**src/rtl/keypad_debounce_scan_pkg.sv**
```systemverilog
// Shared keypad definitions: FSM states, idle row pattern and key-code width.
package keypad_pkg;

    localparam int unsigned KEY_W     = 4;
    localparam logic [3:0]  IDLE_ROWS = 4'b1111;

    typedef enum logic [1:0] {
        ST_SCAN     = 2'd0,
        ST_DEBOUNCE = 2'd1,
        ST_HOLD     = 2'd2
    } state_t;

endpackage

```
**src/rtl/keypad_debounce_scan_if.sv**
```systemverilog
// Keypad matrix lines plus the key/pressed/held result bundle.
interface keypad_debounce_scan_if;
    import keypad_pkg::*;

    logic [3:0]       swr;
    logic [3:0]       swc;
    logic [KEY_W-1:0] key;
    logic             pressed;
    logic             held;

    modport master (output swr, input swc, key, pressed, held);
    modport slave  (input swr, output swc, key, pressed, held);
endinterface

```
**src/rtl/keypad_debounce_scan_tick_gen.sv**
```systemverilog
// Free-running divider producing a one-cycle tick every CLK_DIV clocks.
module scan_tick_gen #(
    parameter int unsigned CLK_DIV = 50000
) (
    input  logic clk_50MHz,
    input  logic rst,
    output logic tick
);
    localparam int unsigned CW = (CLK_DIV > 1) ? $clog2(CLK_DIV) : 1;

    logic [CW-1:0] cnt;

    assign tick = (cnt == CW'(CLK_DIV - 1));

    always_ff @(posedge clk_50MHz) begin
        if (rst) begin
            cnt <= '0;
        end else if (tick) begin
            cnt <= '0;
        end else begin
            cnt <= cnt + CW'(1);
        end
    end
endmodule

```
**src/rtl/keypad_debounce_scan.sv**
```systemverilog
// 4x4 keypad column scanner with press/release debounce; one pressed strobe per key.
module keypad_debounce_scan
    import keypad_pkg::*;
#(
    parameter int unsigned CLK_DIV        = 50000,
    parameter int unsigned DEBOUNCE_TICKS = 20
) (
    input  logic                   clk_50MHz,
    input  logic                   rst,
    keypad_debounce_scan_if.slave  kp
);
    localparam int unsigned DW = $clog2(DEBOUNCE_TICKS + 1);

    logic             tick;
    logic [3:0]       sync1;
    logic [3:0]       rs;
    logic             hit;
    logic [1:0]       row_idx;
    logic [1:0]       col_idx;
    logic [1:0]       col_nxt;
    logic [3:0]       swc_nxt;
    logic [KEY_W-1:0] code;
    logic [KEY_W-1:0] cand;
    logic [DW-1:0]    dcnt;
    logic [DW-1:0]    dcnt_inc;
    logic             dcnt_done;
    state_t           state;
    logic [3:0]       swc_q;
    logic [KEY_W-1:0] key_q;
    logic             pressed_q;
    logic             held_q;

    scan_tick_gen #(.CLK_DIV(CLK_DIV)) u_tick (
        .clk_50MHz (clk_50MHz),
        .rst       (rst),
        .tick      (tick)
    );

    always_ff @(posedge clk_50MHz) begin
        if (rst) begin
            sync1 <= IDLE_ROWS;
            rs    <= IDLE_ROWS;
        end else begin
            sync1 <= kp.swr;
            rs    <= sync1;
        end
    end

    // Scan from row 3 down so the lowest low row is written last and wins.
    always_comb begin
        row_idx = '0;
        for (int unsigned i = 0; i < 4; i++) begin
            if (!rs[3 - i]) row_idx = 2'(3 - i);
        end
    end

    assign hit       = (rs != IDLE_ROWS);
    assign code      = {row_idx, col_idx};
    assign col_nxt   = col_idx + 2'd1;
    assign swc_nxt   = ~(4'b0001 << col_nxt);
    assign dcnt_inc  = dcnt + DW'(1);
    assign dcnt_done = (dcnt_inc == DW'(DEBOUNCE_TICKS));

    always_ff @(posedge clk_50MHz) begin
        if (rst) begin
            state     <= ST_SCAN;
            col_idx   <= '0;
            swc_q     <= 4'b1110;
            cand      <= '0;
            dcnt      <= '0;
            key_q     <= '0;
            pressed_q <= 1'b0;
            held_q    <= 1'b0;
        end else begin
            pressed_q <= 1'b0;
            if (tick) begin
                unique case (state)
                    ST_SCAN: begin
                        if (hit) begin
                            cand  <= code;
                            dcnt  <= DW'(1);
                            state <= ST_DEBOUNCE;
                        end else begin
                            col_idx <= col_nxt;
                            swc_q   <= swc_nxt;
                        end
                    end
                    ST_DEBOUNCE: begin
                        if (hit && (code == cand)) begin
                            if (dcnt_done) begin
                                key_q     <= cand;
                                pressed_q <= 1'b1;
                                held_q    <= 1'b1;
                                dcnt      <= '0;
                                state     <= ST_HOLD;
                            end else begin
                                dcnt <= dcnt_inc;
                            end
                        end else begin
                            col_idx <= col_nxt;
                            swc_q   <= swc_nxt;
                            state   <= ST_SCAN;
                        end
                    end
                    ST_HOLD: begin
                        // Any tick still seeing a row low restarts the release count.
                        if (hit) begin
                            dcnt <= '0;
                        end else if (dcnt_done) begin
                            held_q  <= 1'b0;
                            col_idx <= col_nxt;
                            swc_q   <= swc_nxt;
                            state   <= ST_SCAN;
                        end else begin
                            dcnt <= dcnt_inc;
                        end
                    end
                    default: state <= ST_SCAN;
                endcase
            end
        end
    end

    assign kp.swc     = swc_q;
    assign kp.key     = key_q;
    assign kp.pressed = pressed_q;
    assign kp.held    = held_q;
endmodule
```
**src/flat_wrapper.sv**
```systemverilog
// flat-port wrapper written by rule: the top's interface ports become plain ports
module keypad_debounce_scan_flat import keypad_pkg::*;
#(
    parameter int unsigned CLK_DIV        = 50000,
    parameter int unsigned DEBOUNCE_TICKS = 20
)
  (clk_50MHz, rst, kp_swr, kp_swc, kp_key, kp_pressed, kp_held);
  keypad_debounce_scan_if kp_i ();
  input  logic clk_50MHz;
  input  logic rst;
  input wire logic [$bits(kp_i.swr)-1:0] kp_swr;
  output wire logic [$bits(kp_i.swc)-1:0] kp_swc;
  output wire logic [$bits(kp_i.key)-1:0] kp_key;
  output wire logic [$bits(kp_i.pressed)-1:0] kp_pressed;
  output wire logic [$bits(kp_i.held)-1:0] kp_held;
  assign kp_i.swr = kp_swr;
  assign kp_swc = kp_i.swc;
  assign kp_key = kp_i.key;
  assign kp_pressed = kp_i.pressed;
  assign kp_held = kp_i.held;
  keypad_debounce_scan #(.CLK_DIV(CLK_DIV), .DEBOUNCE_TICKS(DEBOUNCE_TICKS)) u_core (.clk_50MHz(clk_50MHz), .rst(rst), .kp(kp_i));
endmodule
```
**config.mk**
```make
export PLATFORM = asap7
export DESIGN_NAME = keypad_debounce_scan_flat
export DESIGN_NICKNAME = d
export VERILOG_FILES = /design/src/rtl/keypad_debounce_scan_pkg.sv /design/src/rtl/keypad_debounce_scan_if.sv /design/src/rtl/keypad_debounce_scan_tick_gen.sv /design/src/rtl/keypad_debounce_scan.sv /design/src/flat_wrapper.sv
export SDC_FILE = /design/constraint.sdc
export NUM_CORES = 1
export LEC_CHECK = 0
export ABC_AREA = 1
export BUFFER_PORTS_ARGS = -buffer_cell BUFx2_ASAP7_75t_R
export CORE_ASPECT_RATIO = 0.5
export CORE_MARGIN = 1.5
export CORE_UTILIZATION = 40
export CORNER = BC
export CTS_BUF_LIST = BUFx4_ASAP7_75t_R
export DETAILED_ROUTE_END_ITERATION = 7
export HOLD_SLACK_MARGIN = 15.0
export PLACE_DENSITY = 0.56
export SYNTH_ARGS = -nofsm -noshare
export SYNTH_HDL_FRONTEND = slang
export SYNTH_SLANG_ARGS = --single-unit
```
**constraint.sdc**
```tcl
# times in ps, capacitances in fF
create_clock -name clk_50MHz -period 220 [get_ports clk_50MHz]
set_input_delay 0 -clock clk_50MHz [delete_from_list [all_inputs] [get_ports clk_50MHz]]
set_output_delay 0 -clock clk_50MHz [all_outputs]
set_load 1 [all_outputs]
```
Yosys cells after proc, flatten, opt, wreduce, memory -nomap -nowiden:

Cells that the tools add are included.

* output and inout port bits: 10
* input port bits: 6
* register bits after elaboration: 47
* logic and storage cells: 78

* muxes and demuxes: 32
* add/sub/neg operators: 3
* shifts and indexed selects: 1
* bitwise logic cells: 4
* eq/ne operators: 15
* reductions and logical operators: 12

Operators by type and width (number)
* 2-bit 2-to-1 mux: 13
* 5-bit 2-to-1 mux: 5
* 16-bit by 1-bit adder with 16-bit output (second input constant): 1
* 16-bit equality test (second input constant): 1
* 4-bit 2-to-1 mux: 4
* 5-bit one-hot mux with 3 select lines: 1
* 2-bit one-hot mux with 3 select lines: 2
* 4-bit one-hot mux with 3 select lines: 1
* 6-bit AND reduction: 2
* 5-bit AND reduction: 2
* 2-bit by 1-bit != test with 1-bit output (second input constant): 4
* 2-bit != test (second input constant): 3
* 3-bit by 2-bit != test with 1-bit output (second input constant): 2
* 5-bit by 1-bit adder with 5-bit output (second input constant): 1
* 5-bit equality test (second input constant): 1
* 1-bit 2-to-1 mux: 5
* 4-bit equality test: 1
* 4-bit != test (second input constant): 1
* 4-bit inverter: 1
* 4-bit AND reduction: 1
* 4-bit OR reduction: 1
* 1-bit by 2-bit left shift with 4-bit output (first input constant): 1
* 1-bit inverter: 3
* 3-bit AND reduction: 1
* 9 further kinds: 9

Longest topological paths before layout:

Gate-level depths: netlist of run 1.

* depth in word-level cells: 8
* mapped depth: 10
* depth with buffers taken out: 10

Hierarchy:

From an unflattened synthesis of run 1, not the netlist that was laid out.

* cell total of the unflattened synthesis: 338
* area total of the unflattened synthesis: 42.340 sq um

By module, submodules not included
* keypad_debounce_scan: times used 1, area each 26.696 sq um, cells an instance 210, sequential area each 9.040 sq um
* scan_tick_gen: times used 1, area each 15.644 sq um, cells an instance 128, sequential area each 4.666 sq um

Worst setup path before layout of run 1:

Ideal clock, no wire load.

* path kind: register -> register
* start: register u_core.col_idx[1]
* end: register u_core.key_q[0] (netlist: u_core.kp.key[0])
* library setup time: 14.4 ps
* slack: 22.2 ps
* period minus slack after synthesis: 197.8 ps
* arrival: 183.4 ps
* stages on the path, launching flop included: 9
* required time: 205.6 ps
* buffers on the path: 0
* cells stage by stage: DFFHQNx1 -> XNOR2x2 -> NAND3x1 -> NOR2x1 -> NAND2x1 -> NOR2x2 -> NAND2x2 -> NAND2x1 -> AOI21x1

* word-level cells in the longest chain between the ends: 3

RTL lines
* start: declaration: line keypad_debounce_scan.sv:19 `logic [1:0] col_idx;`
* start signal: assignment: line keypad_debounce_scan.sv:84 `col_idx <= col_nxt;`
* start signal: assignment: line keypad_debounce_scan.sv:100 `col_idx <= col_nxt;`
* start signal: assignment: line keypad_debounce_scan.sv:111 `col_idx <= col_nxt;`
* 4-bit equality test: line keypad_debounce_scan.sv:89 `if (hit && (code == cand)) begin`
* 1-bit logical AND: line keypad_debounce_scan.sv:89
* 4-bit AND reduction (no line)
* end signal: assignment: line keypad_debounce_scan.sv:91 `key_q <= cand;`
* end: declaration: line keypad_debounce_scan.sv:29 `logic [KEY_W-1:0] key_q;`

Every way passes these cells.
A chain may end at the register's enable or synchronous reset.

Final worst setup path of run 1:

* start: register u_core.dcnt[0]
* end: register u_core.swc_q[1] (netlist: u_core.kp.swc[1])

* word-level cells in the longest chain between the ends: 4

RTL lines
* start: declaration: line keypad_debounce_scan.sv:24 `logic [DW-1:0] dcnt;`
* start signal: assignment: line keypad_debounce_scan.sv:97 `dcnt <= dcnt_inc;`
* start signal: assignment: line keypad_debounce_scan.sv:115 `dcnt <= dcnt_inc;`
* 5-bit by 1-bit adder with 5-bit output: line keypad_debounce_scan.sv:61 `assign dcnt_inc = dcnt + DW'(1);`
* 5-bit equality test: line keypad_debounce_scan.sv:62 `assign dcnt_done = (dcnt_inc == DW'(DEBOUNCE_TICKS));`
* 2-bit by 1-bit != test with 1-bit output (no line)
* 6-bit AND reduction (no line)
* end signal: assignment: line keypad_debounce_scan.sv:85 `swc_q <= swc_nxt;`
* end signal: assignment: line keypad_debounce_scan.sv:101 `swc_q <= swc_nxt;`
* end signal: assignment: line keypad_debounce_scan.sv:112 `swc_q <= swc_nxt;`
* end: declaration: line keypad_debounce_scan.sv:28 `logic [3:0] swc_q;`

Every way passes these cells.

==> impl_results.md, run 1 <==
- DR vias/cell: 6.016
- Pre-CTS WS: 12.96 ps
- RSZ-0062 raised after global routing: false
- Most area-hungry cell type in the Yosys netlist: DFFHQNx1
- Synth warn: 1
- Setup violations, final: 0
- Initial Util: 42.29%
- Final core occ: between 40% and 50%
- # IOs: 16
- DRC: 0
- Number of antenna cells inserted: 0
- Later-pin clock latency in the skew report: around 44 ps
- Initial DRC Count: 32
- Sequential area share after synthesis: 33.94%
- Vias in the first global route: 2624
- First-pass GRT wire length: 1155 um
- Core box area: approximately 95 um^2
- Setup Skew: around 2.9 ps
- CTS tree: built
- Clock tree buffer depth: 2
- TritonRoute pass-1 iters: 3
- Synth cell types: 30
- Crit start category: flop
- Pwr Density: ~12000 mW/mm^2
- Outcome: complete, no violations
- Post-Synthesis Cell Area: 40.39 um^2
- Max VDD drop: 3.345 mV
- DIE AREA: 173.9 um^2
- Worst hold path class: in -> reg
- Avg WL per Cell: 1.506 um
- Slew Limit Headroom: 79.06%
- Synthesized Nets: 333
- Ranking of synthesized cells by area: DFFHQNx1 (34%), NAND2x1 (11%), AOI21x1 (8.1%)
- Clock Root Buffer: BUFx4
- Layout cell share with drive strength beyond 1: 26.87%
- Die height: 10.11 um
- Synth Instances: 327
- Number of port buffers: 15
- Nature of the critical path endpoint: flop
- Seq cells post-synth: 47
- Routed wire length: 658 um
- Number of CTS-inserted buffers: 5
- Hold Fails Final Rpt: 0
- Syn_area_per_cell: 0.1235 um^2
- Upper clock frequency limit: around 5 GHz
- Vias: 2629
- Setup TNS Final: 0 ps
- Largest net degree at the start of global routing: 24
- Final min period: 205.6 ps
- Max Slew Vio Count: 0
- Worst-margin pin slew: 67.02 ps
- Site row count: 25
- Area growth syn-to-layout: 15.34%
- Critical Path Fanout Max: 5
- Detailed placement HPWL: 506.7 um
- Final GP Congestion: about 0.54
- Total grt overflow: 0
- Final WS setup: 14.39 ps
- H-Tree Depth: 2
- Final Cycle Share: ~93%
- WS Path Type: reg -> reg
- Fin nets: between 300 and 400
- Clock sink count: 47
- Max Cap Viol: 0
- Routed Antenna Nets: 0
- Reg clk slew, reported paths: ~22 ps
- Total GRT Usage: 5.101%
- Static leakage: between 0.03 and 0.04 uW
- Slack of the worst reg-to-reg path: 14 ps
- Worst path required time: 253 ps
- Synth top area share: 33.94%
- Worst Path Arrival: 238 ps
- Horiz. Die Dim: 17.21 um
layout make-up:
| type | instances | area (um^2) |
|---|---|---|
| flip-flops and latches | 47 | 13.71 |
| clock buffers | 5 | 0.5103 |
| inverters | 58 | 2.697 |
| clock inverters | 3 | 0.2333 |
| multi-input cells | 216 | 23.46 |
| fillers | 511 | 48.92 |
| repair buffers | 58 | 4.520 |
| well taps | 50 | 1.458 |
what timing repair did:
action,4_1_cts,5_1_grt
setup endpoints to repair,0,1
resized for setup,0,0
hold endpoints to repair,47,0
setup buffers,0,2
hold buffers,23,0
cells by family after synthesis:
family	share of synthesized area [%]
flip-flops	33.94
buffers and inverters	7.978
AND/OR/NAND/NOR	39.53
XOR/XNOR	3.213
AO/OA/AOI/OAI	15.34
worst paths after layout:
path	depth (start not counted)	startpoint	endpoint
worst max-delay path	10	u_core.dcnt[0]	u_core.kp.swc[1]
worst max register to register	10	u_core.dcnt[0]	u_core.kp.swc[1]
worst min register to register	1	u_core.sync1[1]	u_core.rs[1]
worst min-delay path	5	rst	u_core.col_idx[0]
cell usage in the layout (no fill, tap or decap):
cell type  synthesis  final
NOR3x1             5      5
AOI21x1           28     28
XNOR2x1            1      1
AOI211x1           1      1
OR2x2              4      4
OR4x1              1      1
NOR3x2             1      1
AND4x1             1      1
OAI21x1           14     14
AO21x1            10     10
INVx4              2      2
NAND3x1           20     20
NAND2x2            4      4
BUFx4              0      5
OA21x2             1      1
OAI22x1            1      1
NOR2x2             5      5
INVx2              1      2
BUFx2              4     38
NAND2x1           52     52
INVx3              2      3
INVx1             53     53
XNOR2x2            3      3
DFFHQNx1          47     47
BUFx3              1     20
XOR2x2             4      4
AND2x2            11     11
NOR2x1            35     35
OR3x1              2      2
AND3x1            12     12
INVx5              0      1
power by group:
group	internal (uW)	switching (uW)	total, uW
clock	62.8	115	178
combinational	22.3	30.8	53.1
sequential	323	3.78	327
total	408	150	558
synth_stat cells:
| library cell | number |
|---|---|
| NAND2x2 | 4 |
| BUFx2 | 4 |
| OR3x1 | 2 |
| NOR2x1 | 35 |
| OAI22x1 | 1 |
| NOR3x2 | 1 |
| NAND3x1 | 20 |
| INVx1 | 53 |
| OA21x2 | 1 |
| AOI211x1 | 1 |
| BUFx6f | 1 |
| AO21x1 | 10 |
| OR4x1 | 1 |
| OR2x2 | 4 |
| AND2x2 | 11 |
| NOR2x2 | 5 |
| OAI21x1 | 14 |
| INVx3 | 2 |
| AOI21x1 | 28 |
| INVx2 | 1 |
| BUFx3 | 1 |
| NOR3x1 | 5 |
| NAND2x1 | 52 |
| INVx4 | 2 |
| AND3x1 | 12 |
| XOR2x2 | 4 |
| XNOR2x2 | 3 |
| DFFHQNx1 | 47 |
| XNOR2x1 | 1 |
| AND4x1 | 1 |
metal layers:
| metal | vias up | GRT usage [%] | routed length (um) |
|---|---|---|---|
| M1 | 1132 | - | - |
| M2 | 1394 | 11.02 | 286 |
| M3 | 71 | 10.49 | 321 |
| M4 | 32 | 1.841 | 31 |
| M5 | 0 | 1.285 | 18 |
| M6 | 0 | 0 | 0 |
| M7 | - | 0 | 0 |
state kept, by name (all words and copies together), names as in the netlist:
register           count
u_core.col_idx         2
u_core.dcnt            5
u_core.u_tick.cnt     16
u_core.rs              4
u_core.kp.swc          4
u_core.state           2
u_core.kp.held         1
u_core.kp.pressed      1
u_core.sync1           4
u_core.cand            4
u_core.kp.key          4
through the flow:
step	std cells	cell area [um^2]	hold slack (ps)	power [uW]
4_1_cts	435	46.41	15.58	561.8
5_1_grt	437	46.58	17.13	574.0
3_5_place_dp	404	43.99	16.28	384.1
2_1_floorplan	327	40.39	4.551	378.1
3_3_place_gp	404	43.99	16.15	383.7
6_report	437	46.58	15.55	557.9
worst max-delay path: stages (launching register included):
cell      delay, ps
DFFHQNx1         47
NOR2x1           17
NAND2x1          16
NOR2x1           21
NOR2x1           14
INVx2            13
NAND3x1          18
INVx1            10
OAI21x1          13
NAND2x1          12
NAND3x1          10
No activity file was read; power rests on OpenSTA's default activity.
==> inputs of run 2 (changes only) <==
BUFFER_PORTS_ARGS = -buffer_cell BUFx4_ASAP7_75t_R   (was -buffer_cell BUFx2_ASAP7_75t_R)
==> run 2 against run 1 <==
  * Critical path depth down 1
  * Worst setup slack lost 1.0 ps
  * Sequential share of layout area shrank 0.15 points
  * Die area unchanged
  * Register-to-register slack hardly changed
  * Core utilization is 0.31 points higher
==> impl_results.md, run 2 (synthesis results as in run 1) <==
- Outcome: complete, no violations
- RSZ-0062 raised after global routing: false
- WHS: 20.61 ps (+5.059 ps)
- Cell family with most CP delay: simple AND/OR/NAND/NOR gates
- Most frequent cells in the layout: INVx1 (53), NAND2x1 (52), DFFHQNx1 (46)
- Clock sink count: 47 (unchanged)
- Static leakage: 0.03062 uW (+1.9%)
- Detailed placement HPWL: 507.6 um (+0.18%)
- Upper clock frequency limit: 4.840 GHz (-0.49%)
- Number of port buffers: 15 (unchanged)
- TritonRoute pass-1 iters: 2 (-1)
- Worst path required time: 253 ps (about the same)
- Crit start category: flop
- Final WS setup: 13.39 ps (-1.006 ps)
- Vias: 2570 (-2.2%)
- Crit-path cells: NOR2x2, NAND2x2, NOR2x1, NAND2x1, INVx1, NOR3x2, INVx4, OAI21x1, AOI21x1
- Slew Limit Headroom: 71.48% (-7.6 points)
- Max Cap Viol: 0 (unchanged)
- Worst Path Arrival: 240 ps (about the same)
- Final min period: 206.6 ps (+1.006 ps)
- Core box area: 95.50 um^2 (unchanged)
- Later-pin clock latency in the skew report: 45 ps (about the same)
- Fin nets: 389 (-0.77%)
- Worst hold path class: in -> reg
- Critical Path Fanout Max: 7 (+2)
- M4 WL: 32 um (+3.2%)
- Multi-input logic area: 23.46 um^2 (unchanged)
- Number of antenna cells inserted: 0 (unchanged)
- Slowest-stage cell, CP: DFFHQNx2
- Max Slew Vio Count: 0 (unchanged)
- DIE AREA: 173.9 um^2 (unchanged)
- CP peak stage delay: 52 ps (+5 ps)
- Avg WL per Cell: 1.512 um (+0.39%)
- Horiz. Die Dim: 17.21 um (unchanged)
- Worst-margin pin slew: 91.27 ps (+24.25 ps)
- WS Path Type: reg -> reg
- Largest regs: u_core.u_tick.cnt (16), u_core.dcnt (5)
- Final GP Congestion: 0.5442 (+1.1%)
- CTS tree: built
- DRC: 0 (unchanged)
- H-Tree Depth: 2 (unchanged)
- Reg clk slew, reported paths: 22 ps (about the same)
- Clock Root Buffer: BUFx4
- Nature of the critical path endpoint: flop
- Largest Register: u_core.u_tick.cnt
- DR vias/cell: 5.922 (-1.6%)
- Largest net degree at the start of global routing: 23 (-4.2%)
- First-pass GRT wire length: 1124 um (-2.7%)
- Commonest non-fill, non-tap cell in the layout: INVx1
- Site row count: 25 (unchanged)
- Setup TNS Final: 0 ps (unchanged)
- Pwr Density: 12140 mW/mm^2 (+1.3%)
- Setup violations, final: 0 (unchanged)
- Max reg flops: 16 (unchanged)
- Final core occ: 49.08% (+0.31 points)
- Worst setup path startpoint: u_core.rs[1]
- Routed wl M3: 310 um (-3.4%)
- Final Cycle Share: 93.92% (+0.46 points)
- Vias in the first global route: 2510 (-4.3%)
- Area growth syn-to-layout: 16.06%
- Non-filler cells, final: 434 (-0.69%)
- Pre-CTS WS: 9.725 ps (-3.237 ps)
- Setup Skew: 3.752 ps (+0.8370 ps)
- # IOs: 16 (unchanged)
- Placed cell count: 401 (-0.74%)
- Hold Fails Final Rpt: 0 (unchanged)
- Total GRT Usage: 4.969% (-0.13 points)
- Initial DRC Count: 17 (-47%)
- Total grt overflow: 0 (unchanged)
- Hold Startpoint: kp_swr[0]
- Sequential cell area: 13.72 um^2 (+0.11%)
- WP buf/inv: 2 (unchanged)
- Routed Antenna Nets: 0 (unchanged)
- Max VDD drop: 2.957 mV (-12%)
- Worst R2R Start: u_core.rs[1]
- Routed wire length: 656 um (-0.30%)
- Die height: 10.11 um (unchanged)
- Clock tree buffer depth: 2 (unchanged)
- Fill cell count: 492 (-3.7%)
- M2 Wirelength: 297 um (+3.8%)
- Layout cell share with drive strength beyond 1: 26.56% (-0.31 points)
- Initial Util: 42.29% (unchanged)
- Number of CTS-inserted buffers: 5 (unchanged)
-- run 2: cell types whose count changed in the layout (fill, tap and decap cells not counted) --
cell      previous run  this run
BUFx2               38        20
BUFx4                5        20
INVx4                2         4
DFFHQNx1            47        46
DFFHQNx2             0         1
INVx2                2         1
INVx3                3         2
INVx5                1         0
INVx6                0         1
-- run 2: what timing repair did --
item	CTS	global route
resized for setup	0	1
setup buffers	0	5
endpoints found under the hold margin	23	0
setup endpoints to repair	0	4
hold buffers	20	0
-- run 2: power breakdown --
group	internal [uW]	switching, uW	total [uW]
Sequential	323	3.58	327
Combinational	22.8	30.5	53.3
Clock	65.4	124	189
Total	411	158	569
-- run 2: cell type report --
type                    instances  area share (%)
flip-flops and latches         47           29.27
repair buffers                 55           10.11
multi-input cells             216           50.05
well taps                      50           3.110
clock buffers                   5           1.089
clock inverters                 3          0.6221
inverters                      58           5.754
-- run 2: path summary, 6_finish.rpt --
kind / endpoint / slack (ps) / depth (start not counted)
setup / recovery: u_core.dcnt[2] / 13 / 9
hold reg to reg: u_core.rs[0] / 30 / 1
hold / removal: u_core.sync1[0] / 21 / 6
setup reg to reg: u_core.dcnt[2] / 13 / 9
-- run 2: worst reg2reg max path: stages, from the launching register on --
cell      delay (ps)
DFFHQNx2          52
NOR2x2            19
NAND2x2           19
NOR2x1            22
NAND2x1            9
INVx1             13
NOR3x2            25
INVx4             18
OAI21x1           10
AOI21x1           10
-- run 2: metrics by stage --
| stage | power [uW] | cell area, um^2 |
|---|---|---|
| 6_report | 568.9 | 46.87 |
| 5_1_grt | 584.9 | 46.87 |
| 4_1_cts | 572.4 | 46.42 |
| 3_5_place_dp | 385.4 | 44.16 |
| 3_3_place_gp | 385.1 | 44.16 |
| 2_1_floorplan | 378.1 | 40.39 |
-- run 2: per-layer routing --
| layer | vias up | global-route usage, % |
|---|---|---|
| M1 | 1126 | - |
| M2 | 1363 | 11.07 |
| M3 | 57 | 9.823 |
| M4 | 22 | 1.996 |
| M5 | 2 | 1.140 |
| M6 | 0 | 0 |
| M7 | - | 0 |
==> inputs of run 3 (changes only) <==
ABC_AREA = not set   (was 1)
CTS_CLUSTER_DIAMETER = 25   (was not set)
PLACE_DENSITY = 0.57   (was 0.56)
==> run 3 against run 2 <==
  * Wire length decreased by 13%
  * Global-route usage about the same
  * Hold slack got worse by 2.9 ps
  * Maximum frequency decreased by 5.7%
  * Sequential share of layout area increased by 4.8 points
  * Sequential power about the same
  * Via count decreased by 11%
  * Core utilization increased by 1.9 points
  * Non-clock buffer count increased by 17
  * Clock skew decreased by 0.49 ps
==> impl_results.md, run 3 <==
- Outcome: complete, no violations
- Fill cell count: 430 (-13%)
- Vias: 2294 (-11%)
- Routed wire length: 569 um (-13%)
- Final min period: 219.2 ps (+12.58 ps)
- WHS: 17.74 ps (-2.873 ps)
- Post-synth top cells: DFFHQNx1 (47), NAND2x1 (32), INVx1 (26)
- Post-Synthesis Cell Area: 32.34 um^2 (-20%)
- Sw Share: 24.20% (-3.5 points)
- Largest Register: u_core.u_tick.cnt
- Most frequent cells in the layout: DFFHQNx1 (47), BUFx3 (37), NAND2x1 (32)
- Nature of the critical path endpoint: flop
- Avg WL per Cell: 1.546 um (+2.3%)
- # IOs: 16 (unchanged)
- Psw: 130.2 uW (-17%)
- Upper clock frequency limit: 4.562 GHz (-5.7%)
- Slew Limit Headroom: 82.00% (+11 points)
- Final WS setup: 0.8092 ps (-12.58 ps)
- Area growth syn-to-layout: 24.26%
- Static leakage: 0.02942 uW (-3.9%)
- Max Cap Viol: 0 (unchanged)
- Total GRT Usage: 5.014% (+0.044 points)
- Max Used Layer: M5
- Worst Path Arrival: 257 ps (+17 ps)
- Number of antenna cells inserted: 0 (unchanged)
- Sequential area share after synthesis: 42.38% (+8.4 points)
- Total grt overflow: 0 (unchanged)
- Setup Skew: 3.259 ps (-0.4926 ps)
- Crit start category: flop
- Clk pwr share: 31.3% (-1.9 points)
- Initial DRC Count: 49 (+32)
- Number of CTS-inserted buffers: 5 (unchanged)
- Slack of the worst reg-to-reg path: 0.8 ps (-13 ps)
- Reg2reg path depth: 7 (-2)
- Worst-margin pin slew: 57.60 ps (-33.67 ps)
- Clock Root Buffer: BUFx4
- Final Cycle Share: 99.63% (+5.7 points)
- Synthesized Nets: 260 (-22%)
- Worst hold path class: in -> reg
- Internal: 407.6 uW (-0.87%)
- Synth cell types: 26 (-13%)
- CTS tree: built
- Synth Instances: 254 (-22%)
- First-pass GRT wire length: 963 um (-14%)
- Max VDD drop: 4.264 mV (+44%)
- Routed wl M3: 272 um (-12%)
- Ranking of synthesized cells by area: DFFHQNx1 (42%), NAND2x1 (8.7%), OR3x1 (4.9%)
- Final GP Congestion: 0.5013 (-7.9%)
- WS Path Type: reg -> reg
- Core box area: 78.80 um^2 (-17%)
- Sequential cell fraction of total power: 60.7% (+3.3 points)
- Fin area: 40.18 um^2 (-14%)
- Pre-CTS WS: -6.930 ps (-16.66 ps)
- Placed cell areas: 37.91 um^2 (-14%)
- Top-count cell post-synth: DFFHQNx1
- Site row count: 23 (-8.0%)
- DR vias/cell: 6.234 (+5.3%)
- Number of port buffers: 15 (unchanged)
- DIE AREA: 147.1 um^2 (-15%)
- Hold Fails Final Rpt: 0 (unchanged)
- Setup violations, final: 0 (unchanged)
- Pwr Density: 13380 mW/mm^2 (+10%)
- Die height: 9.358 um (-7.4%)
- Synth warn: 1 (unchanged)
- RSZ-0062 raised after global routing: true
- Largest net degree at the start of global routing: 16 (-30%)
- Hold depth: 5 (-1)
- DRC: 0 (unchanged)
- Max Slew Vio Count: 0 (unchanged)
- Worst path required time: 258 ps (+5 ps)
- Later-pin clock latency in the skew report: 44 ps (-2 ps)
- Critical Path Fanout Max: 4 (-3)
- Largest regs: u_core.u_tick.cnt (16), u_core.dcnt (5)
- Clock sink count: 47 (unchanged)
- Syn_area_per_cell: 0.1273 um^2 (+3.1%)
- Setup TNS Final: 0 ps (unchanged)
- Routed Antenna Nets: 0 (unchanged)
- Layout cell share with drive strength beyond 1: 42.55% (+16 points)
- Logic pwr share: 8.0% (-1.4 points)
- M2 Wirelength: 257 um (-13%)
- Detailed placement HPWL: 402.9 um (-21%)
- Reg clk slew, reported paths: 21 ps (about the same)
- Clock tree buffer depth: 2 (unchanged)
- TritonRoute pass-1 iters: 2 (unchanged)
- Fin nets: 327 (-16%)
- Seq cells post-synth: 47 (unchanged)
- M4 WL: 25 um (-22%)
- Vias in the first global route: 2245 (-11%)
- Synth top area share: 42.38% (+8.4 points)
- Max reg flops: 16 (unchanged)
- Predominant post-synthesis flop cell: DFFHQNx1
- Horiz. Die Dim: 15.72 um (-8.7%)
- Async SR Flop Fraction: 0% (unchanged)
- Post-CTS resize count: 0 (unchanged)
- H-Tree Depth: 2 (unchanged)
- Total power: 537.8 uW (-5.5%)
- Commonest non-fill, non-tap cell in the layout: DFFHQNx1
- Initial Util: 41.04% (-1.3 points)
- Most area-hungry cell type in the Yosys netlist: DFFHQNx1
run 3: worst paths after layout:
check	start	to
worst max-delay path	u_core.u_tick.cnt[0]	u_core.u_tick.cnt[14]
worst min-delay path	rst	u_core.cand[2]
worst max register to register	u_core.u_tick.cnt[0]	u_core.u_tick.cnt[14]
worst min register to register	u_core.sync1[0]	u_core.rs[0]
run 3: final cells by class:
| class | instances | area, um^2 | share of cell area [%] |
|---|---|---|---|
| repair buffers | 72 | 6.299 | 15.67 |
| flip-flops and latches | 47 | 13.71 | 34.11 |
| clock inverters | 3 | 0.1895 | 0.4717 |
| well taps | 46 | 1.341 | 3.338 |
| inverters | 26 | 1.137 | 2.830 |
| multi-input cells | 169 | 17.00 | 42.31 |
| clock buffers | 5 | 0.5103 | 1.270 |
run 3: kinds of logic after synthesis:
group           Yosys count  share of synthesized area (%)
compound gates           44                          15.06
xor+xnor                  6                          2.976
buf+inv                  39                          6.447
simple gates            118                          33.14
flops                    47                          42.38
run 3: critical path, stage by stage (launching register included):
cell	delay (ps)
DFFHQNx1	40
OR4x2	33
OR5x1	30
OR3x2	26
OR2x2	18
OR3x2	28
XOR2x2	25
AND2x2	14
run 3: repair_timing:
action                                  CTS  global route
hold endpoints to repair                 18             0
pin swaps                                 5             2
gates cloned                              1             0
setup buffers                             1             0
endpoints found under the setup margin    3             8
hold buffers                             19             0
run 3: through the flow:
stage,std cells,util (%)
after floorplan,254,-
after CTS,368,50.99
after global placement,339,48.10
final,368,50.99
after global routing,368,50.99
after detailed placement,339,48.10
run 3: per-layer routing:
layer | GRT usage [%] | vias up
M6 | 0 | 0
M3 | 9.791 | 54
M2 | 11.24 | 1239
M4 | 1.931 | 18
M7 | 0 | -
M5 | 1.368 | 0
M1 | - | 983
run 3: power groups by stage:
stage / combinational (uW) / sequential (uW) / clock (uW)
final: 43.3 / 326 / 168
after detailed placement: 35.5 / 339 / 0
after floorplan: 23.8 / 340 / 0
after global routing: 45.0 / 326 / 182
after CTS: 43.2 / 326 / 173
after global placement: 35.4 / 339 / 0
